===== src/rtl/key_arb_pkg.sv =====
// Shared types and default sizing for the key-sequence round-robin arbiter.
package key_arb_pkg;

   localparam int unsigned NumReqDef  = 4;
   localparam int unsigned KeyWDef    = 4;
   localparam int unsigned ErrCntWDef = 8;

   typedef logic [$clog2(NumReqDef)-1:0] id_t;

   typedef enum logic [1:0] {
      StIdle,
      StIssue,
      StAck
   } arb_state_t;

endpackage


===== src/rtl/key_arbiter_if.sv =====
// Requester, downstream-service and error-report signals of key_arbiter.
interface key_arbiter_if
   import key_arb_pkg::*;
#(
   parameter int unsigned NumReq  = NumReqDef,
   parameter int unsigned KeyW    = KeyWDef,
   parameter int unsigned ErrCntW = ErrCntWDef
) ();

   localparam int unsigned IdW = $clog2(NumReq);

   logic [NumReq-1:0]      req;
   logic [NumReq*KeyW-1:0] req_key;
   logic [NumReq-1:0]      ack;
   logic                   srv_valid;
   logic [KeyW-1:0]        srv_key;
   logic [IdW-1:0]         srv_id;
   logic                   srv_ready;
   logic                   err_valid;
   logic [IdW-1:0]         err_id;
   logic [ErrCntW-1:0]     err_count;

   // Requesters plus downstream consumer.
   modport master (
      output req, req_key, srv_ready,
      input  ack, srv_valid, srv_key, srv_id, err_valid, err_id, err_count
   );

   // The arbiter itself.
   modport slave (
      input  req, req_key, srv_ready,
      output ack, srv_valid, srv_key, srv_id, err_valid, err_id, err_count
   );

endinterface


===== src/rtl/rr_pick.sv =====
// Combinational round-robin picker: first set req bit at or above ptr_i, wrapping.
module rr_pick
   import key_arb_pkg::*;
#(
   parameter int unsigned NumReq = NumReqDef,
   localparam int unsigned IdW   = $clog2(NumReq)
) (
   input  logic [NumReq-1:0] req_i,
   input  logic [IdW-1:0]    ptr_i,
   output logic [IdW-1:0]    winner_o,
   output logic              any_req_o
);

   logic [IdW-1:0] idx;
   logic           found;

   always_comb begin
      winner_o = '0;
      found    = 1'b0;
      idx      = '0;
      for (int unsigned i = 0; i < NumReq; i++) begin
         idx = IdW'((32'(ptr_i) + i) % NumReq);
         if (!found && req_i[idx]) begin
            found    = 1'b1;
            winner_o = idx;
         end
      end
   end

   assign any_req_o = |req_i;

endmodule


===== src/rtl/key_arbiter.sv =====
// Round-robin arbiter sharing one key-service port; checks each requester's +1 key sequence.
module key_arbiter
   import key_arb_pkg::*;
#(
   parameter int unsigned NumReq  = NumReqDef,
   parameter int unsigned KeyW    = KeyWDef,
   parameter int unsigned ErrCntW = ErrCntWDef
) (
   input logic          clk,
   input logic          rst_n,
   key_arbiter_if.slave bus_io
);

   localparam int unsigned IdW = $clog2(NumReq);

   arb_state_t         state_q, state_d;
   logic [IdW-1:0]     rr_ptr_q, rr_ptr_d;
   logic [IdW-1:0]     srv_id_q, srv_id_d;
   logic [IdW-1:0]     err_id_q, err_id_d;
   logic [IdW-1:0]     winner;
   logic               any_req;
   logic [KeyW-1:0]    win_key;
   logic [KeyW-1:0]    srv_key_q, srv_key_d;
   logic [KeyW-1:0]    exp_q [NumReq];
   logic [KeyW-1:0]    exp_d [NumReq];
   logic               srv_valid_q, srv_valid_d;
   logic               err_valid_q, err_valid_d;
   logic [NumReq-1:0]  ack_q, ack_d;
   logic [ErrCntW-1:0] err_count_q, err_count_d;

   rr_pick #(
      .NumReq (NumReq)
   ) u_rr_pick (
      .req_i     (bus_io.req),
      .ptr_i     (rr_ptr_q),
      .winner_o  (winner),
      .any_req_o (any_req)
   );

   assign win_key = bus_io.req_key[winner*KeyW +: KeyW];

   always_ff @(posedge clk or negedge rst_n) begin
      if (!rst_n) begin
         state_q <= StIdle;
      end else begin
         state_q <= state_d;
      end
   end

   always_comb begin
      state_d = state_q;
      unique case (state_q)
         StIdle:  if (any_req) state_d = StIssue;
         StIssue: if (srv_valid_q && bus_io.srv_ready) state_d = StAck;
         StAck:   state_d = StIdle;
         default: state_d = StIdle;
      endcase
   end

   // Inputs are deliberately not looked at in StAck: keys may follow ack combinationally.
   always_comb begin
      srv_valid_d = srv_valid_q;
      srv_key_d   = srv_key_q;
      srv_id_d    = srv_id_q;
      ack_d       = '0;
      err_valid_d = 1'b0;
      err_id_d    = err_id_q;
      err_count_d = err_count_q;
      rr_ptr_d    = rr_ptr_q;
      exp_d       = exp_q;
      unique case (state_q)
         StIdle: begin
            if (any_req) begin
               srv_valid_d = 1'b1;
               srv_id_d    = winner;
               srv_key_d   = win_key;
               if (win_key != exp_q[winner]) begin
                  err_valid_d = 1'b1;
                  err_id_d    = winner;
                  if (err_count_q != '1) err_count_d = err_count_q + 1'b1;
               end
            end
         end
         StIssue: begin
            if (srv_valid_q && bus_io.srv_ready) begin
               srv_valid_d      = 1'b0;
               ack_d[srv_id_q]  = 1'b1;
            end
         end
         StAck: begin
            exp_d[srv_id_q] = srv_key_q + 1'b1;
            rr_ptr_d = (srv_id_q == IdW'(NumReq - 1)) ? '0 : srv_id_q + 1'b1;
         end
         default: ;
      endcase
   end

   always_ff @(posedge clk or negedge rst_n) begin
      if (!rst_n) begin
         srv_valid_q <= 1'b0;
         srv_key_q   <= '0;
         srv_id_q    <= '0;
         ack_q       <= '0;
         err_valid_q <= 1'b0;
         err_id_q    <= '0;
         err_count_q <= '0;
         rr_ptr_q    <= '0;
         for (int unsigned i = 0; i < NumReq; i++) exp_q[i] <= '0;
      end else begin
         srv_valid_q <= srv_valid_d;
         srv_key_q   <= srv_key_d;
         srv_id_q    <= srv_id_d;
         ack_q       <= ack_d;
         err_valid_q <= err_valid_d;
         err_id_q    <= err_id_d;
         err_count_q <= err_count_d;
         rr_ptr_q    <= rr_ptr_d;
         exp_q       <= exp_d;
      end
   end

   assign bus_io.srv_valid = srv_valid_q;
   assign bus_io.srv_key   = srv_key_q;
   assign bus_io.srv_id    = srv_id_q;
   assign bus_io.ack       = ack_q;
   assign bus_io.err_valid = err_valid_q;
   assign bus_io.err_id    = err_id_q;
   assign bus_io.err_count = err_count_q;

endmodule

===== src/flat_wrapper.sv =====
// flat-port wrapper written by rule: the top's interface ports become plain ports
module key_arbiter_flat import key_arb_pkg::*;
#(
   parameter int unsigned NumReq  = NumReqDef,
   parameter int unsigned KeyW    = KeyWDef,
   parameter int unsigned ErrCntW = ErrCntWDef
)
  (clk, rst_n, bus_io_req, bus_io_req_key, bus_io_srv_ready, bus_io_ack, bus_io_srv_valid, bus_io_srv_key, bus_io_srv_id, bus_io_err_valid, bus_io_err_id, bus_io_err_count);
  key_arbiter_if #(.NumReq(NumReq), .KeyW(KeyW), .ErrCntW(ErrCntW)) bus_io_i ();
  input logic clk;
  input logic rst_n;
  input wire logic [$bits(bus_io_i.req)-1:0] bus_io_req;
  input wire logic [$bits(bus_io_i.req_key)-1:0] bus_io_req_key;
  input wire logic [$bits(bus_io_i.srv_ready)-1:0] bus_io_srv_ready;
  output wire logic [$bits(bus_io_i.ack)-1:0] bus_io_ack;
  output wire logic [$bits(bus_io_i.srv_valid)-1:0] bus_io_srv_valid;
  output wire logic [$bits(bus_io_i.srv_key)-1:0] bus_io_srv_key;
  output wire logic [$bits(bus_io_i.srv_id)-1:0] bus_io_srv_id;
  output wire logic [$bits(bus_io_i.err_valid)-1:0] bus_io_err_valid;
  output wire logic [$bits(bus_io_i.err_id)-1:0] bus_io_err_id;
  output wire logic [$bits(bus_io_i.err_count)-1:0] bus_io_err_count;
  assign bus_io_i.req = bus_io_req;
  assign bus_io_i.req_key = bus_io_req_key;
  assign bus_io_i.srv_ready = bus_io_srv_ready;
  assign bus_io_ack = bus_io_i.ack;
  assign bus_io_srv_valid = bus_io_i.srv_valid;
  assign bus_io_srv_key = bus_io_i.srv_key;
  assign bus_io_srv_id = bus_io_i.srv_id;
  assign bus_io_err_valid = bus_io_i.err_valid;
  assign bus_io_err_id = bus_io_i.err_id;
  assign bus_io_err_count = bus_io_i.err_count;
  key_arbiter #(.NumReq(NumReq), .KeyW(KeyW), .ErrCntW(ErrCntW)) u_core (.clk(clk), .rst_n(rst_n), .bus_io(bus_io_i));
endmodule

===== config.mk =====
export PLATFORM = asap7
export DESIGN_NAME = key_arbiter_flat
export DESIGN_NICKNAME = d
export VERILOG_FILES = /design/src/rtl/key_arb_pkg.sv /design/src/rtl/key_arbiter_if.sv /design/src/rtl/rr_pick.sv /design/src/rtl/key_arbiter.sv /design/src/flat_wrapper.sv
export SDC_FILE = /design/constraint.sdc
export NUM_CORES = 1
export LEC_CHECK = 0
export ABC_AREA = 1
export BUFFER_PORTS_ARGS = -buffer_cell BUFx2_ASAP7_75t_R
export CAP_MARGIN = 10
export CORE_ASPECT_RATIO = 1.25
export CORE_UTILIZATION = 55
export CORNER = TC
export CTS_BUF_LIST = BUFx4_ASAP7_75t_R BUFx8_ASAP7_75t_R
export DETAILED_ROUTE_END_ITERATION = 10
export HOLD_SLACK_MARGIN = 10.0
export PLACE_DENSITY = 0.91
export SETUP_SLACK_MARGIN = 40.0
export SYNTH_ARGS = -nofsm -noshare
export SYNTH_HDL_FRONTEND = slang
export SYNTH_SLANG_ARGS = --single-unit

===== constraint.sdc =====
# times in ps, capacitances in fF
create_clock -name clk -period 440 [get_ports clk]
set_clock_uncertainty 15 [all_clocks]
set_input_delay 22 -clock clk [delete_from_list [all_inputs] [get_ports clk]]
set_output_delay 22 -clock clk [all_outputs]
set_load 2 [all_outputs]

== After elaboration in Yosys (flattened, before gate mapping) ==
Index checks and enable logic that the tools add are counted.

* Multipliers: 0
* Div/mod/pow operators: 0
* Reduce and logical (&&, ||, !) cells: 17
* Eq/ne operators: 7
* Magnitude comparators: 9
* Add/sub/neg operators: 6
* Mux-type cells: 35
* Shift operators: 1
* Bitwise operators: 2

{| class="wikitable"
|+ Operator list
! kind !! count
|-
| two-way mux 4 bit || 5
|-
| bitwise mux 16 bit || 1
|-
| indexed part select 16 x 5 -> 4 bit || 1
|-
| < comparator 2 x 3 -> 1 bit, second input constant || 5
|-
| two-way mux 2 bit || 7
|-
| two-way mux 1 bit || 13
|-
| adder 8 x 1 -> 8 bit, second input constant || 1
|-
| binary-select mux 1 bit (select 2 bit) || 4
|-
| binary-select mux 4 bit (select 2 bit) || 1
|-
| demux 4 bit (select 2 bit) || 1
|-
| inequality test 8 bit, second input constant || 1
|-
| greater-or-equal comparator 3 bit, second input constant || 2
|-
| logical AND 1 bit || 6
|-
| NOT 2 -> 3 bit || 2
|-
| AND reduction 3 bit || 2
|-
| adder 2 x 1 -> 2 bit, second input constant || 2
|-
| adder 2 bit, second input constant || 2
|-
| adder 4 x 1 -> 4 bit, second input constant || 1
|-
| == test 2 bit, second input constant || 2
|-
| inequality test 2 x 1 -> 1 bit, second input constant || 2
|-
| inequality test 4 bit || 1
|-
| case mux 2 bit (2 select lines) || 1
|-
| AND reduction 2 bit || 2
|-
| AND reduction 4 bit || 1
|-
| 9 further kinds || 11
|}

* Bits in registers: 42
* Bits of input ports: 23
* Bits in latches: 0
* Memory bits (writable): 0
* Memories: 0
* ROM bits: 0

== Longest topological paths before layout ==
Gate-level depths: netlist of the first run.

* Depth in word-level cells: 20
* Mapped depth: 17
* Gate-level depth less buffers: 16

== Hierarchy ==
A second synthesis of the first run with hierarchy kept.

* Cells, all modules: 311
* Area total of the unflattened synthesis: 43.711 um^2

{| class="wikitable"
|+ Modules (own cells, without submodules)
! module !! area each (um^2) !! times used !! cells an instance
|-
| key_arbiter || 38.039 || 1 || 256
|-
| rr_pick || 5.672 || 1 || 55
|}

== Least setup slack after synthesis of the first run ==
Ideal clock, no wire load.

* Path kind: register to register
* Start point: register u_core.rr_ptr_q[0]
* End point: register u_core.err_count_q[6], in the netlist u_core.bus_io.err_count[6]
* Cell stages (with the launch flop): 18
* Arrival time: 434.3 ps
* Library setup time: 28.6 ps
* Setup slack: -37.9 ps
* Cell sequence: DFFASRHQNx1 -> BUFx12f -> NOR2x2 -> NOR2x1 -> AND2x2 -> OAI21x1 -> NOR2x2 -> NOR2x2 -> BUFx12f -> OAI21x1 -> AOI21x1 -> NOR2x2 -> XOR2x2 -> NOR2x1 -> AOI21x1 -> BUFx12f -> NAND2x2 -> OAI21x1

* Word-level cells in the longest chain between the ends: 18

{| class="wikitable"
|+ Ends and longest elaborated chain
! element !! RTL line !! text
|-
| start, declared || key_arbiter.sv:17 || <nowiki>logic [IdW-1:0] rr_ptr_q, rr_ptr_d;</nowiki>
|-
| start signal, assigned || key_arbiter.sv:117 || <nowiki>rr_ptr_q <= rr_ptr_d;</nowiki>
|-
| branches (longest 11 deep; another with adder 2 x 1 -> 2 bit) || n/a ||
|-
| two-way mux 2 bit * || rr_pick.sv:23 || <nowiki>if (!found && req_i[idx]) begin</nowiki>
|-
| branches (longest 4 deep; another with indexed part select 16 x 5 -> 4 bit) || n/a ||
|-
| inequality test 4 bit * || key_arbiter.sv:77 || <nowiki>if (win_key != exp_q[winner]) begin</nowiki>
|-
| AND reduction 4 bit (no source line) * || n/a ||
|-
| end signal, assigned || key_arbiter.sv:116 || <nowiki>err_count_q <= err_count_d;</nowiki>
|-
| end, declared || key_arbiter.sv:29 || <nowiki>logic [ErrCntW-1:0] err_count_q, err_count_d;</nowiki>
|}

Mark *: on every way between the ends. The select of a mux whose other input is x is not followed.
A chain may end at the register's enable or synchronous reset.

== Final worst setup path of the first run ==
* Start point: register u_core.rr_ptr_q[0]
* End point: register u_core.err_count_q[2], in the netlist u_core.bus_io.err_count[2]

The elaborated chain is that of the path after synthesis.

==> impl_metrics.yaml, run 1 <==
logic_synthesis:
  avgSynthCellArea_um2: 0.140
  yosysUniqueCellTypes: 30
  synth_top_area_share_pct: 33.5
  synthArstFlopShare_pct: 100
  netlist_top_cells_area: "DFFASRHQNx1 (33%), OAI21x1 (8.1%), NOR2x1 (7.2%)"
  synth_ff_type: "DFFASRHQNx1"
  ys_seq_area_share_pct: 33.5
  netlist_instances: 341
  yosysWarnings: 1
  syn_area_um2: 47.6
  ys_ff_latch: 42
  synth.largest_area_cell: "DFFASRHQNx1"
detailed_routing:
  vias_per_cell: 5.87
  num_vias: 3219
  avgRoutedWirePerCell_um: 1.58
  first_pass_iters: 3
  drt_iter0_markers: 119
  wirelength_um: 865
  drtAntennaViolNets: 0
  post-route-drc-count: 0
grt:
  grt_overflow: 0
  grt_pass1_vias: 3222
  grt.total_usage_pct: 8.66
  grt_pass1_wl_um: 1450
  grt_max_degree: 43
timing:
  slew_headroom_pct: 40.8
  report.final.hold_viol_count: 0
  setup_violations: 11
  fin_tns_setup_ps: -417
  drv_slew: 0
  worst_pin_slew_ps: 190
  max_freq_mhz: 2060
  worst_slack_ps: -45.9
  rsz0062_at_grt: "yes"
  min_period_over_period_pct: 110
  min_period_ps: 486
clock_tree:
  cts-buffers-inserted: 5
  cts-root-buf: "BUFx4"
  clk_latency_ps: 59
  htree_levels: 2
  cts_tree: "done"
  path_clk_slew_ps: 30
  clock-sinks: 42
  cts_buffer_depth: 2
final_layout:
  area_growth_pct: 24.5
  final_net_count: 494
  mostFrequentLayoutCell: "INVx1"
  diodes: 0
  fill_cells: 362
  final_layout_size_suffix_gt1_share_pct: 33.9
  layout_common_cells: "INVx1 (55), BUFx2 (49), DFFASRHQNx1 (42), TIEHIx1 (42), NOR2x1 (39)"
setup_path:
  end_kind: "register"
  cpMaxStageDelayCell: "DFFASRHQNx1"
  crit_path_start_kind: "register"
  critPathKind: "register to register"
  crit_top_cell: "AOI21x1"
  cp.arrival_ps: 512
  rr_worst_depth: 19
  cp_max_fo: 11
  critPathTopFamily: "buffers and inverters"
  r2r_end: "u_core.bus_io.err_count[2]"
  worst-r2r-setup-slack_ps: -46
  cp.required_ps: 466
  path_cells: "BUFx6f, INVx2, NAND2x1, AOI21x1, NOR2x2, BUFx3, AOI21x1, INVx1, NOR2x2, BUFx6f, OAI21x1, AOI21x1, NOR2x2, XOR2x2, NOR2x1, AOI21x1, BUFx6f, NAND3x2, NAND2x2"
  slowest_delay_ps: 72
  worstPathBufferInverterCount: 6
  timing.rr.start: "u_core.rr_ptr_q[0]"
floorplan:
  dieArea_um2: 128
  rows: 38
  initial_core_util_pct: 56.1
  boundaryPins: 45
  dieHeight_um: 12.4
  core_area_um2: 84.8
  fp.dieW_um: 10.3
run_status:
  outcome: "finished with violations"
  violations: "negative setup slack"
hold_path:
  hp-class: "primary input to asynchronous set/reset pin"
placed_design:
  dp.final_hpwl_um: 681
  numPortBuffers: 44
  gp_congestion: 0.528
flow_run:
  drv_cap: 0
how the worst max path moves through the flow:
| stage | startpoint | depth (start not counted) | end |
|---|---|---|---|
| 2_1_floorplan | u_core.rr_ptr_q[0] | 17 | u_core.bus_io.err_count[6] |
| 4_1_cts | u_core.rr_ptr_q[0] | 16 | u_core.bus_io.err_count[5] |
| 3_5_place_dp | u_core.rr_ptr_q[0] | 18 | u_core.bus_io.err_count[5] |
| 3_3_place_gp | u_core.rr_ptr_q[0] | 18 | u_core.bus_io.err_count[5] |
| 6_report | u_core.rr_ptr_q[0] | 19 | u_core.bus_io.err_count[2] |
| 5_1_grt | u_core.rr_ptr_q[0] | 19 | u_core.bus_io.err_count[5] |
cells in the mapped netlist, drive strengths merged (2+ instances only):
library cell	count
DFFASRHQN	42
OR3	2
XOR2	13
AO21	26
NAND2	29
AOI21	23
OAI21	33
AND3	11
INV	59
NOR2	53
XNOR2	6
AND2	6
BUF	13
NAND3	22
worst register-to-register path, stage delays in order (launching register included):
cell         delay (ps)
DFFASRHQNx1          72
BUFx6f               29
INVx2                14
NAND2x1              16
AOI21x1              23
NOR2x2               21
BUFx3                24
AOI21x1              17
INVx1                17
NOR2x2               15
BUFx6f               25
OAI21x1              16
AOI21x1              19
NOR2x2               18
XOR2x2               36
NOR2x1               13
AOI21x1              18
BUFx6f               32
NAND3x2              17
NAND2x2              12
flip-flops by register name, summed over array words and instances (netlist names):
name                     cells
u_core.exp_q                16
u_core.rr_ptr_q              2
u_core.bus_io.err_count      8
u_core.bus_io.srv_id         2
u_core.bus_io.srv_valid      1
u_core.state_q               2
u_core.bus_io.err_id         2
u_core.bus_io.srv_key        4
u_core.bus_io.ack            4
u_core.bus_io.err_valid      1
final cells by class:
type | instances | area [um2] | area share [%]
Multi-Input combinational cell | 227 | 27.1 | 45.8
Sequential cell | 42 | 15.9 | 26.9
Timing Repair Buffer | 94 | 8.38 | 14.2
Inverter | 59 | 2.68 | 4.53
Tap cell | 76 | 2.22 | 3.74
Tie cell | 42 | 1.84 | 3.10
Clock inverter | 3 | 0.569 | 0.960
Clock buffer | 5 | 0.510 | 0.862
per-stage QoR:
step	area, um2	util (%)	worst slack [ps]	cells	hold WS (ps)
finish	59.2	69.8	-45.9	548	4.77
global route	59.2	69.8	-62.6	548	13.4
detailed placement	56.0	66.0	-50.6	519	40.2
global placement	56.0	66.0	-37.7	519	39.5
CTS	58.9	69.5	-40.8	545	11.8
floorplan	49.4	-	-37.8	382	-14.2
repair_timing:
| item | 4_1_cts | 5_1_grt |
|---|---|---|
| setup endpoints to repair | 15 | 15 |
| pin swaps | 19 | 7 |
| endpoints found under the hold margin | 44 | 0 |
| hold buffers | 5 | 0 |
| resized for setup | 7 | 0 |
| cloned | 2 | 0 |
| setup buffers | 11 | 3 |
kinds of logic (layout without fill, tap and decap cells):
kind of cell,after synthesis,in the layout,synth area share [%]
xor+xnor,19,19,6.59
buf+inv,72,161,9.93
other cells,1,42,0.0919
flops,42,42,33.5
compound gates,83,83,18.9
simple gates,124,125,31.0
routing by layer:
metal  wire [um]  track usage (%)  vias to the layer above
M1             -                -                     1275
M2           249             16.0                     1722
M3           514             21.2                      180
M4            60             1.27                       42
M5            40             3.15                        0
M6             0                0                        0
M7             0                0                        -
Power of run 1 is left out: the tool's default activity adds up to more than one toggle a clock period on the data nets, which glitch-free logic cannot reach.
==> inputs of run 2 (changes only) <==
--- a/config.mk
+++ b/config.mk
@@ -5,16 +5,16 @@
 export SDC_FILE = /design/constraint.sdc
 export NUM_CORES = 1
 export LEC_CHECK = 0
-export ABC_AREA = 1
 export BUFFER_PORTS_ARGS = -buffer_cell BUFx2_ASAP7_75t_R
 export CAP_MARGIN = 10
 export CORE_ASPECT_RATIO = 1.25
-export CORE_UTILIZATION = 55
+export CORE_UTILIZATION = 35
 export CORNER = TC
 export CTS_BUF_LIST = BUFx4_ASAP7_75t_R BUFx8_ASAP7_75t_R
 export DETAILED_ROUTE_END_ITERATION = 10
 export HOLD_SLACK_MARGIN = 10.0
-export PLACE_DENSITY = 0.91
+export PLACE_DENSITY = 0.67
+export RECOVER_POWER = 50
 export SETUP_SLACK_MARGIN = 40.0
 export SYNTH_ARGS = -nofsm -noshare
 export SYNTH_HDL_FRONTEND = slang
==> run 2 against run 1 <==
  * The run now ends clean
  * Routed wire length is 16% lower
  * Cell count is 21% lower
  * Synthesized cell count is 28% lower
  * Global-route usage is 2.5 points lower
  * Critical path type unchanged
==> impl_metrics.yaml, run 2 <==
floorplan:
  initial_core_util_pct: 36.0
  boundaryPins: 45
  fp.dieW_um: 11.0
  dieArea_um2: 147
  core_area_um2: 99.2
  rows: 41
  dieHeight_um: 13.3
grt:
  grt_pass1_vias: 2584
  grt_use_m2_pct: 12.1
  grt_pass1_wl_um: 1180
  grt.total_usage_pct: 6.18
  grt_overflow: 0
  grt_max_degree: 43
  gr-usage-m3_pct: 13.4
  grt.m4_usage_pct: 1.99
  busiest_layer: "M3"
final_layout:
  area_growth_pct: 27.3
  top_register: "u_core.exp_q"
  layout_common_cells: "BUFx2 (59), DFFASRHQNx1 (42), TIEHIx1 (42), INVx1 (32)"
  diodes: 0
  final_area_um2: 45.5
  final_layout_size_suffix_gt1_share_pct: 39.1
  regArea_um2: 15.9
  multi_input_area_um2: 17.1
  post-route-util_pct: 45.8
  mostFrequentLayoutCell: "BUFx2"
  final_net_count: 375
  largest_reg_flops: 16
  fill_cells: 504
detailed_routing:
  post-route-drc-count: 0
  drt_iter0_markers: 64
  num_vias: 2578
  drtAntennaViolNets: 0
  first_pass_iters: 3
  avgRoutedWirePerCell_um: 1.67
  vias_per_cell: 5.93
  wirelength_um: 726
timing:
  setup_violations: 0
  drv_slew: 0
  min_period_over_period_pct: 92.2
  rsz0062_at_grt: "yes"
  max_freq_mhz: 2470
  fin_tns_setup_ps: 0
  report.final.hold_viol_count: 0
  slew_headroom_pct: 41.4
  worst_pin_slew_ps: 188
  min_period_ps: 405
setup_path:
  crit_path_start_kind: "register"
  critPathKind: "register to register"
  cp.required_ps: 466
  cp.arrival_ps: 431
  rr_worst_depth: 11
  end_kind: "register"
  cp_max_fo: 6
placed_design:
  post_dp_cell_area_um2: 42.2
  numPortBuffers: 44
  dp.final_hpwl_um: 524
  gp_congestion: 0.540
pwr:
  p_leak_nw: 29.5
  ir_drop_mv: 3.60
  pwr_density_cell_mw_per_mm2: 15600
logic_synthesis:
  ys_seq_area_share_pct: 44.6
  synthMostInstantiatedCell: "DFFASRHQNx1"
  synth.largest_area_cell: "DFFASRHQNx1"
  netlist_top_cells_count: "DFFASRHQNx1 (42), INVx1 (32), NAND2x1 (18), OA211x2 (18), OA21x2 (17)"
  synth_ff_type: "DFFASRHQNx1"
  avgSynthCellArea_um2: 0.145
  synthArstFlopShare_pct: 100
  yosysUniqueCellTypes: 28
  netlist_instances: 246
  ys_ff_latch: 42
  synth_top_area_share_pct: 44.6
  syn_area_um2: 35.7
  netlist_top_cells_area: "DFFASRHQNx1 (45%), OA211x2 (5.9%), OA21x2 (4.9%)"
  yosysWarnings: 1
hold_path:
  hp-class: "primary input to asynchronous set/reset pin"
clock_tree:
  path_clk_slew_ps: 24
  htree_levels: 2
  clock-sinks: 42
  cts-root-buf: "BUFx4"
  cts-buffers-inserted: 5
  clk_latency_ps: 57
  cts_buffer_depth: 2
  cts_tree: "done"
run_status:
  outcome: "finished, final reports clean"
flow_run:
  drv_cap: 0
## run 2: worst paths after layout
kind                                          from  slack (ps)                    endpoint
setup / recovery                u_core.rr_ptr_q[0]          35  u_core.bus_io.err_count[4]
hold / removal                               rst_n           8    u_core.bus_io.srv_key[3]
setup reg to reg                u_core.rr_ptr_q[0]          35  u_core.bus_io.err_count[4]
hold reg to reg            u_core.bus_io.err_id[0]          44     u_core.bus_io.err_id[0]
max in group asynchronous                    rst_n         358    u_core.bus_io.srv_key[0]
min in group clk                 bus_io_req_key[3]          11    u_core.bus_io.srv_key[3]
## run 2: what timing repair did
action,in CTS,in global routing
setup endpoints to repair,9,6
endpoints found under the hold margin,53,0
cloned,1,2
hold buffers,15,0
setup buffers,8,2
resized for setup,2,5
pin swaps,2,6
## run 2: cells by family after synthesis
| kind of cell | share of synthesized area (%) |
|---|---|
| AO/OA/AOI/OAI | 25.9 |
| AND/OR/NAND/NOR | 15.2 |
| buffers and inverters | 8.20 |
| flip-flops | 44.6 |
| XOR/XNOR | 6.04 |
| other | 0.122 |
## run 2: layout make-up
| type | instances | area share (%) |
|---|---|---|
| multi-input cells | 154 | 37.6 |
| well taps | 82 | 5.26 |
| flip-flops and latches | 42 | 35.0 |
| tie cells | 42 | 4.04 |
| inverters | 32 | 3.08 |
| clock inverters | 1 | 0.160 |
| repair buffers | 75 | 13.3 |
| clock buffers | 7 | 1.57 |
## run 2: routing by layer
layer  up-vias  wire, um
M7           -         0
M6           0         0
M5           0        41
M4          35        56
M3         129       386
M2        1420       241
M1         994         -
## run 2: critical path: stages (launching register included)
cell,delay (ps)
DFFASRHQNx1,73
NAND2x1,13
OA211x2,41
OAI21x1,25
BUFx6f,28
BUFx6f,17
AOI21x1,8
AO21x1,24
XOR2x2,29
OR4x2,59
AND3x1,25
XNOR2x2,28
## run 2: metrics by stage
step                hold WS [ps]  total power [mW]  std cells  worst slack (ps)
finish                      7.78             0.709        435              34.5
global route                11.9             0.738        435              29.0
CTS                         10.4             0.698        431              39.6
detailed placement          41.7             0.600        399              20.7
global placement            41.5             0.597        399              26.4
floorplan                  -14.2             0.548        287              2.63
## run 2: report_power, final
group	internal, mW	switching (mW)
sequential	0.182	0.0516
clock	0.0295	0.0352
combinational	0.214	0.196
total	0.426	0.283
No activity file was read; power rests on OpenSTA's default activity.
